==> src/rtl/div_check.sv <==
// div_check: measures period and high time of a divided clock, sampled as
// data in the source clock domain, and flags deviations from N_EXP.
module div_check #(
  parameter int unsigned N_EXP    = 7,
  parameter int unsigned CW       = 16,
  parameter int unsigned LOCK_CNT = 4
) (
  input  logic          clk,
  input  logic          rst_n,
  input  logic          clk_in,
  input  logic          en,
  output logic [CW-1:0] period,
  output logic [CW-1:0] high_cnt,
  output logic          meas_valid,
  output logic          err,
  output logic          timeout,
  output logic          locked,
  output logic [7:0]    err_cnt
);

  localparam int unsigned   GW      = (LOCK_CNT < 1) ? 1 : $clog2(LOCK_CNT + 1);
  localparam logic [CW-1:0] NEXP_C  = CW'(N_EXP);
  localparam logic [CW-1:0] HLO_C   = CW'(N_EXP / 2);
  localparam logic [CW-1:0] HHI_C   = CW'((N_EXP + 1) / 2);
  // Timeout counter value on the TO-th consecutive cycle without a rise.
  localparam logic [CW-1:0] TO_LAST = CW'(4 * N_EXP - 1);
  localparam logic [GW-1:0] LOCK_C  = GW'(LOCK_CNT);

  typedef enum logic [1:0] {
    S_IDLE,
    S_SYNC,
    S_MEAS
  } state_t;

  state_t        state_q, state_d;
  logic          d_q;
  logic [CW-1:0] cnt_q, cnt_d;
  logic [CW-1:0] hcnt_q, hcnt_d;
  logic [CW-1:0] to_q, to_d;
  logic [GW-1:0] good_q, good_d;
  logic [CW-1:0] period_q, period_d;
  logic [CW-1:0] high_q, high_d;
  logic          mv_q, mv_d;
  logic          err_q, err_d;
  logic          tof_q, tof_d;
  logic [7:0]    errc_q, errc_d;

  logic          rise;
  logic          to_fire;
  logic          meas_good;
  logic [7:0]    errc_inc;
  logic [CW-1:0] cnt_inc;
  logic [CW-1:0] hcnt_inc;
  logic [GW-1:0] good_inc;

  assign rise      = clk_in & ~d_q;
  // A rise on the TO-th quiet cycle is a normal edge, so it masks the timeout.
  assign to_fire   = (to_q == TO_LAST) && !rise;
  assign meas_good = (cnt_q == NEXP_C) && ((hcnt_q == HLO_C) || (hcnt_q == HHI_C));
  assign errc_inc  = (errc_q == 8'hFF) ? errc_q : errc_q + 8'd1;
  assign cnt_inc   = (cnt_q == '1) ? cnt_q : cnt_q + 1'b1;
  assign hcnt_inc  = (hcnt_q == '1) ? hcnt_q : hcnt_q + 1'b1;
  assign good_inc  = (good_q == LOCK_C) ? good_q : good_q + 1'b1;

  // Next-state and measurement logic; en=0 overrides every state.
  always_comb begin
    state_d  = state_q;
    cnt_d    = cnt_q;
    hcnt_d   = hcnt_q;
    to_d     = to_q;
    good_d   = good_q;
    period_d = period_q;
    high_d   = high_q;
    mv_d     = 1'b0;
    err_d    = 1'b0;
    tof_d    = tof_q;
    errc_d   = errc_q;

    if (!en) begin
      state_d = S_IDLE;
      cnt_d   = '0;
      hcnt_d  = '0;
      to_d    = '0;
      good_d  = '0;
      tof_d   = 1'b0;
      errc_d  = '0;
    end else begin
      case (state_q)
        S_IDLE: begin
          state_d = S_SYNC;
          cnt_d   = '0;
          hcnt_d  = '0;
          to_d    = '0;
        end
        S_SYNC: begin
          if (rise) begin
            state_d = S_MEAS;
            cnt_d   = CW'(1);
            hcnt_d  = CW'(1);
            to_d    = '0;
            tof_d   = 1'b0;
          end else if (to_fire) begin
            err_d   = 1'b1;
            tof_d   = 1'b1;
            errc_d  = errc_inc;
            good_d  = '0;
            to_d    = '0;
          end else begin
            to_d    = to_q + 1'b1;
          end
        end
        S_MEAS: begin
          if (rise) begin
            period_d = cnt_q;
            high_d   = hcnt_q;
            mv_d     = 1'b1;
            cnt_d    = CW'(1);
            hcnt_d   = CW'(1);
            to_d     = '0;
            if (meas_good) begin
              good_d = good_inc;
            end else begin
              err_d  = 1'b1;
              errc_d = errc_inc;
              good_d = '0;
            end
          end else if (to_fire) begin
            state_d = S_SYNC;
            err_d   = 1'b1;
            tof_d   = 1'b1;
            errc_d  = errc_inc;
            good_d  = '0;
            to_d    = '0;
            cnt_d   = '0;
            hcnt_d  = '0;
          end else begin
            to_d  = to_q + 1'b1;
            cnt_d = cnt_inc;
            if (clk_in) begin
              hcnt_d = hcnt_inc;
            end
          end
        end
        default: begin
          state_d = S_IDLE;
        end
      endcase
    end
  end

  // State and output registers with synchronous active-low reset.
  always_ff @(posedge clk) begin
    if (!rst_n) begin
      state_q  <= S_IDLE;
      d_q      <= 1'b0;
      cnt_q    <= '0;
      hcnt_q   <= '0;
      to_q     <= '0;
      good_q   <= '0;
      period_q <= '0;
      high_q   <= '0;
      mv_q     <= 1'b0;
      err_q    <= 1'b0;
      tof_q    <= 1'b0;
      errc_q   <= '0;
    end else begin
      state_q  <= state_d;
      d_q      <= clk_in;
      cnt_q    <= cnt_d;
      hcnt_q   <= hcnt_d;
      to_q     <= to_d;
      good_q   <= good_d;
      period_q <= period_d;
      high_q   <= high_d;
      mv_q     <= mv_d;
      err_q    <= err_d;
      tof_q    <= tof_d;
      errc_q   <= errc_d;
    end
  end

  assign period     = period_q;
  assign high_cnt   = high_q;
  assign meas_valid = mv_q;
  assign err        = err_q;
  assign timeout    = tof_q;
  assign locked     = (good_q == LOCK_C);
  assign err_cnt    = errc_q;

endmodule

==> config.mk <==
export PLATFORM = asap7
export DESIGN_NAME = div_check
export DESIGN_NICKNAME = d
export VERILOG_FILES = /design/src/rtl/div_check.sv
export SDC_FILE = /design/constraint.sdc
export NUM_CORES = 1
export LEC_CHECK = 0
export BUFFER_PORTS_ARGS = -buffer_cell BUFx2_ASAP7_75t_R
export CORE_MARGIN = 1.5
export CORE_UTILIZATION = 28
export CORNER = TC
export DETAILED_ROUTE_END_ITERATION = 8
export MAX_ROUTING_LAYER = M5
export PLACE_DENSITY = 0.55
export SLEW_MARGIN = 20
export SYNTH_ARGS = -nofsm -noshare
export SYNTH_HDL_FRONTEND = slang
export SYNTH_SLANG_ARGS = --single-unit
==> constraint.sdc <==
# times in ps, capacitances in fF
create_clock -name clk -period 750 [get_ports clk]
set_input_delay 37.5 -clock clk [delete_from_list [all_inputs] [get_ports clk]]
set_output_delay 37.5 -clock clk [all_outputs]
set_load 0.5 [all_outputs]
Word-level counts from Yosys, hierarchy flattened:

Index checks and enable logic that the tools add are counted.
W data, S select, Z words.

* register bits after elaboration: 97
* bits of input ports: 4
* output and inout bits: 44
* logic and storage cells: 95

* $add $sub $neg: 5
* equal/unequal tests: 19
* muxes and demuxes: 39
* bitwise gates (word level): 2
* reductions and logical operators: 18

Operator list (count)
* $mux W16: 10
* $pmux W16 S3: 2
* $add A16 B1 Y16 const B: 3
* $mux W8: 5
* $eq A16 B16 Y1 const B: 2
* $eq A16 B3 Y1 const B: 2
* $pmux W16 S2: 1
* $reduce_and A3 Y1: 6
* $eq A16 B2 Y1 const B: 1
* $eq A16 B5 Y1 const B: 1
* $ne A4 B4 Y1 const B: 4
* $pmux W8 S2: 1
* $mux W3: 5
* $add A8 B1 Y8 const B: 1
* $eq A8 B8 Y1 const B: 1
* $mux W1: 8
* $ne A2 B2 Y1 const B: 4
* $mux W2: 3
* $pmux W2 S3: 1
* $pmux W3 S2: 1
* $pmux W1 S2: 2
* $reduce_and A2 Y1: 2
* $reduce_and A4 Y1: 1
* $reduce_bool A2 Y1: 2
* other kinds (13): 14

Longest topological paths before layout:

Gate-level depths: netlist of the first run.

* depth in word-level cells: 7
* depth in mapped cells: 10
* depth with buffers taken out: 7

Least setup slack after synthesis of the first run:

Ideal clock, no wire load.

* path type: reg2reg
* start point: register hcnt_q[0]
* end point: register hcnt_q[12]
* library setup time: 15.5 ps
* arrival time: 332.5 ps
* required time: 734.5 ps
* setup slack: 401.9 ps
* stages on the path, launching flop included: 9
* buffers on the path: 1
* clock period less this slack: 348.1 ps
* cells stage by stage: DFFHQNx1 > OR4x1 > OR4x1 > OR4x1 > OA211x2 > BUFx6f > OA21x2 > OR3x1 > INVx2

* longest elaborated chain between the ends: 6
* elaborated cells on any way between the ends: 9
* classes of those cells: 1 x add/sub; 2 x eq/ne; 5 x mux; 1 x reduce/logical

RTL lines
* start, declared: RTL line 38 `logic [CW-1:0] hcnt_q, hcnt_d;`
* start signal, assigned: RTL line 170 `hcnt_q <= hcnt_d;`
* $add A16 B1 Y16: RTL line 62 `assign hcnt_inc = (hcnt_q == '1) ? hcnt_q : hcnt_q + 1'b1;`
* $mux W16: RTL line 62
* $mux W16: RTL line 139 `if (clk_in) begin`
* $mux W16: RTL line 127 `end else if (to_fire) begin`
* $mux W16: RTL line 113 `if (rise) begin`
* $pmux W16 S3: RTL line 88 `case (state_q)`

Parallel ways exist; a longest one is shown, timed or not. The select of a mux whose other input is x is not followed.
A chain may end at the register's enable or synchronous reset.

Worst setup path after layout of the first run:

* start point: register state_q[0]
* end point: register cnt_q[9]

* longest elaborated chain between the ends: 3
* elaborated cells on any way between the ends: 8
* classes of those cells: 4 x eq/ne; 1 x mux; 3 x reduce/logical

RTL lines
* start, declared: RTL line 35 `state_t state_q, state_d;`
* start signal, assigned: RTL line 167 `state_q <= state_d;`
* $eq A2 B2 Y1, or another cell as far along: RTL line 88
* $ne A4 B4 Y1 (no line), or another cell as far along
* $reduce_and A3 Y1 (no line)
* end signal, assigned: RTL line 169 `cnt_q <= cnt_d;`
* end, declared: RTL line 37 `logic [CW-1:0] cnt_q, cnt_d;`

Parallel ways exist; a longest one is shown, timed or not.

==> metrics.txt, run 1 <==
Final Hold Fails=0; # setup viols final=0; PwrDens=3570 nW/um^2; chip width=18.7 um; Clock transition at path regs=28 ps; worst slew pin tran=222 ps; routed vias=4,811; sum of negative setup slack=0 ps; GP Congestion=0.617; clock sinks=97; Mapped Cells=559; R2R depth=7; Nets=596; DP HPWL=1010 um; commonest non-fill, non-tap cell in the layout=DFFHQNx1; Layout area overhead=9.98%; Initial Util=28.7%; post-route cell area=76.3 sq um; final design utilization=31.5%; M4 GRT Util=1.57%; Die H=18.7 um; M4 wire length=74 um; RSZ-0062 raised after global routing=false; DR iter-0 viols=80; Critical Path RT=813 ps; asr flop ratio synth=0%; wl on M2=621 um; Total Wirelength=1380 um; share of layout cells above drive strength 1=31.5%; normalized max-slew margin=30.7%; die area=351 sq um; CP Capture Type=flip-flop; mapped cell area=69.4 sq um; core area=242 sq um; H-tree depth=3; Syn. warnings=1; drt pass-1 iters=4; vias in the first global route=4,463; Setup CP Type=flip-flop to flip-flop; Row Count=57; synth unique cells=35; antenna fix cells=0; cell leakage power=76.1 nW; Fmax=2.36 GHz; commonest cells after routing, fill and taps aside=97 x DFFHQNx1, 88 x INVx1, 61 x AO21x1; max cap viols=0; Yosys top cell by area=DFFHQNx1; first-pass GRT wire length=2190 um; Tot GR Track Use=6.23%; WP data arrival=488 ps; worst skew pair latency=68 ps; drt drc=0; Via density=6.77; sequential area share after synthesis=40.8%; Seq cells post-synth=97; part of the cycle the worst path needs=56.6%; Top FF cell, synth=DFFHQNx1; Mean Syn Cell Area=0.124 sq um; Hold Crit Depth=3; Clock Skew=5.88 ps; clock buffer depth=2; Post-DRT Antenna Nets=0; maximum vdd drop=1.01 mV; min Tclk post-route=425 ps; largest cells by area after synthesis=DFFHQNx1 41%, AO21x1 7.7%, OA211x2 7.4%, INVx1 5.5%, AND3x1 4.2%; # IOs=48; final hold slack=12.1 ps; clk root buf=BUFx4; Startpoint Class=flip-flop; GR peak layer=M2; M3 GRT Util=9.41%; critical-path maximum fanout=19; Worst R2R Setup Slack=326 ps; Port Buffers=47; TritonCTS clock tree=built; top cell type's share of synthesized area=40.8%; Slew Limit Fails=0; M2 GRT Util=11.4%; DR WL M3=659 um; largest net degree at the start of global routing=48; Congestion Overflow GR=0; Placed Area=74.0 sq um; Hold Path Class=input pin to flip-flop; total CTS buffers=9; status=finished clean; Routed WL per cell=1.94 um; syn_nets=563
## critical path, stage by stage, from the launching register on
cell and delay (ps):
DFFHQNx1 88, INVx1 38, OR3x1 36, AO21x1 52
OAI21x1 90, NOR2x1 56, AND4x1 33, OA21x2 23
## timing repair
action,in CTS,in global routing
endpoints found under the setup margin,0,0
hold endpoints to repair,1,0
gates resized for setup,0,0
hold buffers,1,0
setup buffers,0,0
## layout make-up
type	instances	area, sq um
fill	1135	166
timing repair buffer	49	3.59
clock buffer	14	2.10
tap	114	3.32
inverter	89	3.91
multi-input combinational	346	34.9
sequential	97	28.3
clock inverter	2	0.146
## through the flow
stage | std cells | setup WS [ps] | total power, mW
after floorplan | 559 | 402 | 0.171
after global routing | 711 | 305 | 0.279
after global placement | 694 | 338 | 0.172
after detailed placement | 694 | 330 | 0.172
final | 711 | 326 | 0.273
after CTS | 711 | 325 | 0.274
## synth_stat cells, types with 2 or more instances
cell	n
AND2x2	27
AND5x1	4
OA21x2	21
OR4x1	9
NAND2x1	15
XNOR2x2	3
OA211x2	44
OR5x1	8
OR2x2	13
AOI21x1	3
OR3x1	28
BUFx2	23
BUFx6f	3
AND3x1	33
XOR2x2	7
AO32x1	9
AND2x4	2
NOR2x1	20
INVx1	88
AND4x1	14
OAI21x1	14
AO21x1	61
AOI211x1	2
DFFHQNx1	97
## power by group
part | internal [mW] | switching (mW)
sequential | 0.153 | 0.000882
combinational | 0.00407 | 0.00749
clock | 0.0553 | 0.0522
total | 0.212 | 0.0605
## state kept, by name (all words and copies together), names as in the netlist
register    flops
good_q          3
meas_valid      1
timeout         1
state_q         2
hcnt_q         16
err_cnt         8
err             1
to_q           16
high_cnt       16
period         16
d_q             1
cnt_q          16
## metal layers
| layer | vias up | share of wire, % |
|---|---|---|
| M7 | - | 0 |
| M1 | 2002 | - |
| M2 | 2647 | 45 |
| M6 | 0 | 0 |
| M5 | 0 | 1.5 |
| M4 | 30 | 5.4 |
| M3 | 132 | 48 |
## final timing paths
| kind | startpoint | to |
|---|---|---|
| min reg2reg | cnt_q[15] | cnt_q[15] |
| min | clk_in | d_q |
| max reg2reg | state_q[0] | cnt_q[9] |
| max | state_q[0] | cnt_q[9] |
## cell families (layout without fill, tap and decap cells)
kind of cell | count (synthesis) | in the layout | synth area share [%]
buf+inv | 116 | 154 | 8.85
compound gates | 156 | 156 | 23.5
xor+xnor | 11 | 11 | 2.56
flops | 97 | 97 | 40.8
simple gates | 178 | 178 | 24.1
fa+ha+maj | 1 | 1 | 0.189
Power figures use the tool's default switching activity.
==> inputs of run 2 (changes only) <==
--- a/config.mk
+++ b/config.mk
@@ -5,13 +5,14 @@
 export SDC_FILE = /design/constraint.sdc
 export NUM_CORES = 1
 export LEC_CHECK = 0
+export ABC_AREA = 1
 export BUFFER_PORTS_ARGS = -buffer_cell BUFx2_ASAP7_75t_R
 export CORE_MARGIN = 1.5
 export CORE_UTILIZATION = 28
 export CORNER = TC
 export DETAILED_ROUTE_END_ITERATION = 8
 export MAX_ROUTING_LAYER = M5
-export PLACE_DENSITY = 0.55
+export PLACE_DENSITY = 0.54
 export SLEW_MARGIN = 20
 export SYNTH_ARGS = -nofsm -noshare
 export SYNTH_HDL_FRONTEND = slang
==> constraint.sdc (replaced) <==
# times in ps, capacitances in fF
create_clock -name clk -period 420 [get_ports clk]
set_input_delay 21 -clock clk [delete_from_list [all_inputs] [get_ports clk]]
set_output_delay 21 -clock clk [all_outputs]
set_load 0.5 [all_outputs]
==> metrics.txt, run 2 <==
clock buffer depth=2; max cap viols=0; antenna fix cells=0; first-pass GRT wire length=2500 um; chip width=20.5 um; register area=28.3 sq um; RSZ-0062 raised after global routing=false; PostCTS Resize Cnt=0; Top FF cell, synth=DFFHQNx1; Via density=6.18; Total Wirelength=1570 um; slowest stage delay, CP=65 ps; syn_nets=714; clock sinks=97; H-tree depth=3; Clock Skew=8.10 ps; cell leakage power=84.7 nW; Final Hold Fails=0; Startpoint Class=flip-flop; total CTS buffers=9; clk root buf=BUFx4; synth unique cells=35; CP delay by family, top=simple AND/OR/NAND/NOR gates; Post-DRT Antenna Nets=0; Mapped Cells=710; # fillers=1,469; area occupied by multi-input gates=49.3 sq um; Fmax=2.86 GHz; PwrDens=5330 nW/um^2; # setup viols final=0; Layout area overhead=8.95%; drt pass-1 iters=4; Clock transition at path regs=31 ps; vias in the first global route=5,116; slowest cell on the critical path=DFFHQNx1; status=finished clean; Port Buffers=47; WP data arrival=412 ps; Congestion Overflow GR=0; Critical Path RT=483 ps; Yosys top cell by area=DFFHQNx1; asr flop ratio synth=0%; final design utilization=30.9%; normalized max-slew margin=43.9%; sum of negative setup slack=0 ps; Nets=750; Row Count=64; worst slew pin tran=180 ps; Worst Path Buf+Inv=3; CP Capture Type=flip-flop; top cell type's share of synthesized area=33.1%; Tot GR Track Use=6.04%; largest net degree at the start of global routing=37; pre-CTS setup slack=78.0 ps; Syn. warnings=1; DR iter-0 viols=91; mapped cell area=85.4 sq um; final worst setup slack=70.6 ps; min Tclk post-route=349 ps; Setup CP Type=flip-flop to flip-flop; # IOs=48; Seq cells post-synth=97; top-count cell post-synth=NAND2x1; Slew Limit Fails=0; Mean Syn Cell Area=0.120 sq um; commonest cells after routing, fill and taps aside=137 x NAND2x1, 110 x INVx1, 97 x DFFHQNx1; die area=419 sq um; share of layout cells above drive strength 1=23.7%; worst skew pair latency=70 ps; routed vias=5,436; Routed WL per cell=1.78 um; core area=301 sq um; drt drc=0; commonest non-fill, non-tap cell in the layout=NAND2x1; Die H=20.5 um; TritonCTS clock tree=built; sequential area share after synthesis=33.1%; part of the cycle the worst path needs=83.2%; Post-synth top cells=137 x NAND2x1, 110 x INVx1, 97 x DFFHQNx1, 71 x NOR2x1, 48 x AOI21x1; critical-path maximum fanout=14; GP Congestion=0.580; Hold Path Class=input pin to flip-flop; largest cells by area after synthesis=DFFHQNx1 33%, NAND2x1 14%, NOR2x1 7.3%, AOI21x1 6.6%, INVx1 5.6%; Initial Util=28.3%; DP HPWL=1160 um; CP Cell Sequence=NOR2x1 -> INVx1 -> OR3x1 -> OAI21x1 -> NOR2x1 -> BUFx3 -> AOI21x1 -> INVx4 -> NAND2x1 -> AOI21x1; maximum vdd drop=1.91 mV
## run 2: timing repair
item                                   CTS  global route
hold buffers                             2             0
endpoints found under the hold margin    2             0
setup buffers                            0             0
## run 2: final cells by class
class                      count  share of cell area [%]
timing repair buffer          56                    4.50
multi-input combinational    469                    53.0
clock inverter                 4                   0.690
inverter                     113                    5.39
clock buffer                  12                    2.01
sequential                    97                    30.4
tap                          128                    4.01
## run 2: worst register-to-register path: stages, from the launching register on
cell and delay, ps:
DFFHQNx1 65, NOR2x1 22, INVx1 19, OR3x1 41, OAI21x1 38, NOR2x1 28, BUFx3 37, AOI21x1 30
INVx4 29, NAND2x1 23, AOI21x1 11
## run 2: final timing paths
check                           slack [ps]  cells after the start         end  startpoint
worst min register to register          58                      1  err_cnt[7]  err_cnt[7]
worst min-delay path                     9                      4         d_q      clk_in
worst max register to register          71                     10   cnt_q[12]     to_q[4]
worst max-delay path                    71                     10   cnt_q[12]     to_q[4]
## run 2: where the power goes
part,internal (mW),leakage (nW),switching [mW]
registers,0.272,21.2,0.00112
clock network,0.0949,3.13,0.105
logic,0.00603,60.4,0.0168
total,0.373,84.7,0.122
## run 2: per-stage QoR
step           area [sq um]  hold slack (ps)  std cells  power (mW)
2_1_floorplan          85.4             28.0        710       0.307
3_3_place_gp           90.3             52.4        861       0.309
3_5_place_dp           90.3             51.8        861       0.309
4_1_cts                93.0             6.16        879       0.501
5_1_grt                93.0             5.94        879       0.509
6_report               93.0             9.35        879       0.496
## run 2: per-layer routing
metal | part of all wire, % | wire length, um | GRT usage [%]
M6 | 0 | 0 | -
M2 | 47 | 737 | 11.2
M7 | 0 | 0 | -
M4 | 4.3 | 67 | 1.30
M3 | 46 | 722 | 8.92
M5 | 2.5 | 40 | 1.23
## run 2: cell families after synthesis
kind of cell           Yosys count  share of synthesized area, %
flip-flops                      97                          33.1
AO/OA/AOI/OAI                  145                          19.6
buffers and inverters          144                          9.14
XOR/XNOR                        26                          4.89
AND/OR/NAND/NOR                298                          33.2
==> inputs of run 3 (changes only) <==
--- a/config.mk
+++ b/config.mk
@@ -12,7 +12,7 @@
 export CORNER = TC
 export DETAILED_ROUTE_END_ITERATION = 8
 export MAX_ROUTING_LAYER = M5
-export PLACE_DENSITY = 0.54
+export PLACE_DENSITY = 0.56
 export SLEW_MARGIN = 20
 export SYNTH_ARGS = -nofsm -noshare
 export SYNTH_HDL_FRONTEND = slang
==> constraint.sdc (replaced) <==
# times in ps, capacitances in fF
create_clock -name clk -period 290 [get_ports clk]
set_input_delay 14.5 -clock clk [delete_from_list [all_inputs] [get_ports clk]]
set_output_delay 14.5 -clock clk [all_outputs]
set_load 0.5 [all_outputs]
==> metrics.txt, run 3 (synthesis gave the netlist of run 2 again) <==
status=finished clean; Post-DRT Antenna Nets=0; TritonCTS clock tree=built; drt pass-1 iters=2; # IOs=48; maximum vdd drop=1.95 mV; Total Wirelength=1660 um; drt drc=0; Routed WL per cell=1.73 um; H-tree depth=3; critical-path maximum fanout=7; Fmax=3.47 GHz; Clock transition at path regs=28 ps; # fillers=1,523; final worst setup slack=1.64 ps; clock buffer depth=2; Initial Util=28.3%; Hold Path Class=input pin to flip-flop; clk root buf=BUFx4; chip width=20.5 um; Final Hold Fails=0; GP Congestion=0.599; antenna fix cells=0; Non-Filler Instances=962; PwrDens=6870 nW/um^2; commonest cells after routing, fill and taps aside=123 x NAND2x1, 107 x INVx1, 96 x DFFHQNx1; DP HPWL=1230 um; pre-CTS setup slack=8.65 ps; clock sinks=97; DR iter-0 viols=76; M3 GRT Util=9.66%; # setup viols final=0; largest net degree at the start of global routing=37; vias in the first global route=5,259; worst skew pair latency=68 ps; GR peak layer=M2; Layout area overhead=18.7%; Congestion Overflow GR=0; Setup CP Type=flip-flop to flip-flop; total CTS buffers=9; normalized max-slew margin=48.5%; Tot GR Track Use=6.36%; Tot Pwr=0.696 mW; RSZ-0062 raised after global routing=true; routed vias=5,752; Die H=20.5 um; commonest non-fill, non-tap cell in the layout=NAND2x1; cell leakage power=103 nW; sum of negative setup slack=0 ps; part of the cycle the worst path needs=99.4%; WP data arrival=340 ps; min Tclk post-route=288 ps; M2 GRT Util=11.5%; Row Count=64; worst slew pin tran=165 ps; first-pass GRT wire length=2620 um; M4 GRT Util=1.38%; Port Buffers=47; CP Capture Type=flip-flop; Critical Path RT=342 ps; final hold slack=7.52 ps; Startpoint Class=flip-flop; Slew Limit Fails=0; Clock Skew=5.44 ps; Via density=5.98; Nets=833; share of layout cells above drive strength 1=34.1%; DP Cell Count=917; Worst R2R Setup Slack=2 ps; die area=419 sq um; max cap viols=0; core area=301 sq um
[run 3: power breakdown]
part           switching, mW  total, mW  internal, mW  leakage, nW
clock                  0.139      0.260         0.122         2.60
combinational         0.0271     0.0399        0.0127         79.5
sequential           0.00155      0.396         0.395         21.3
total                  0.167      0.696         0.529          103
[run 3: timing repair]
| action | in CTS | in global routing |
|---|---|---|
| setup buffers | 0 | 26 |
| hold buffers | 2 | 0 |
| endpoints found under the setup margin | 0 | 38 |
| hold endpoints to repair | 2 | 0 |
| gates resized for setup | 0 | 20 |
[run 3: stage by stage]
stage / cell area [sq um] / utilization (%)
floorplan: 85.6 / -
global placement: 95.8 / 31.8
detailed placement: 95.8 / 31.8
CTS: 98.0 / 32.5
global route: 101 / 33.6
finish: 101 / 33.6
[run 3: worst paths after layout]
kind                      to       start  cells after the start
setup reg to reg   hcnt_q[9]     to_q[4]                     10
hold / removal           d_q      clk_in                      4
setup / recovery   hcnt_q[9]     to_q[4]                     10
hold reg to reg   err_cnt[7]  err_cnt[7]                      1
[run 3: per-layer routing]
metal / up-vias / wire length (um) / share of wire, %
M4: 40 / 73 / 4.4
M3: 133 / 809 / 49
M5: 0 / 35 / 2.1
M1: 2472 / - / -
M2: 3107 / 743 / 45
M7: - / 0 / 0
M6: 0 / 0 / 0
[run 3: layout make-up]
cell class	instances	area [sq um]	share of cell area, %
Multi-Input combinational cell	469	50.4	49.7
Sequential cell	97	28.3	27.9
Timing Repair Buffer	138	11.7	11.6
Inverter	113	5.06	4.99
Tap cell	128	3.73	3.68
Clock buffer	14	1.82	1.80
Clock inverter	2	0.190	0.187
Timing Repair inverter	1	0.0729	0.0720
[run 3: critical path: stages, from the launching register on]
cell	delay [ps]
DFFHQNx1	60
NOR2x1	21
INVx2	11
OR3x1	37
OAI21x1	24
BUFx3	28
OAI21x1	18
NOR2x2	18
BUFx6f	26
NAND2x1	12
AOI21x1	12
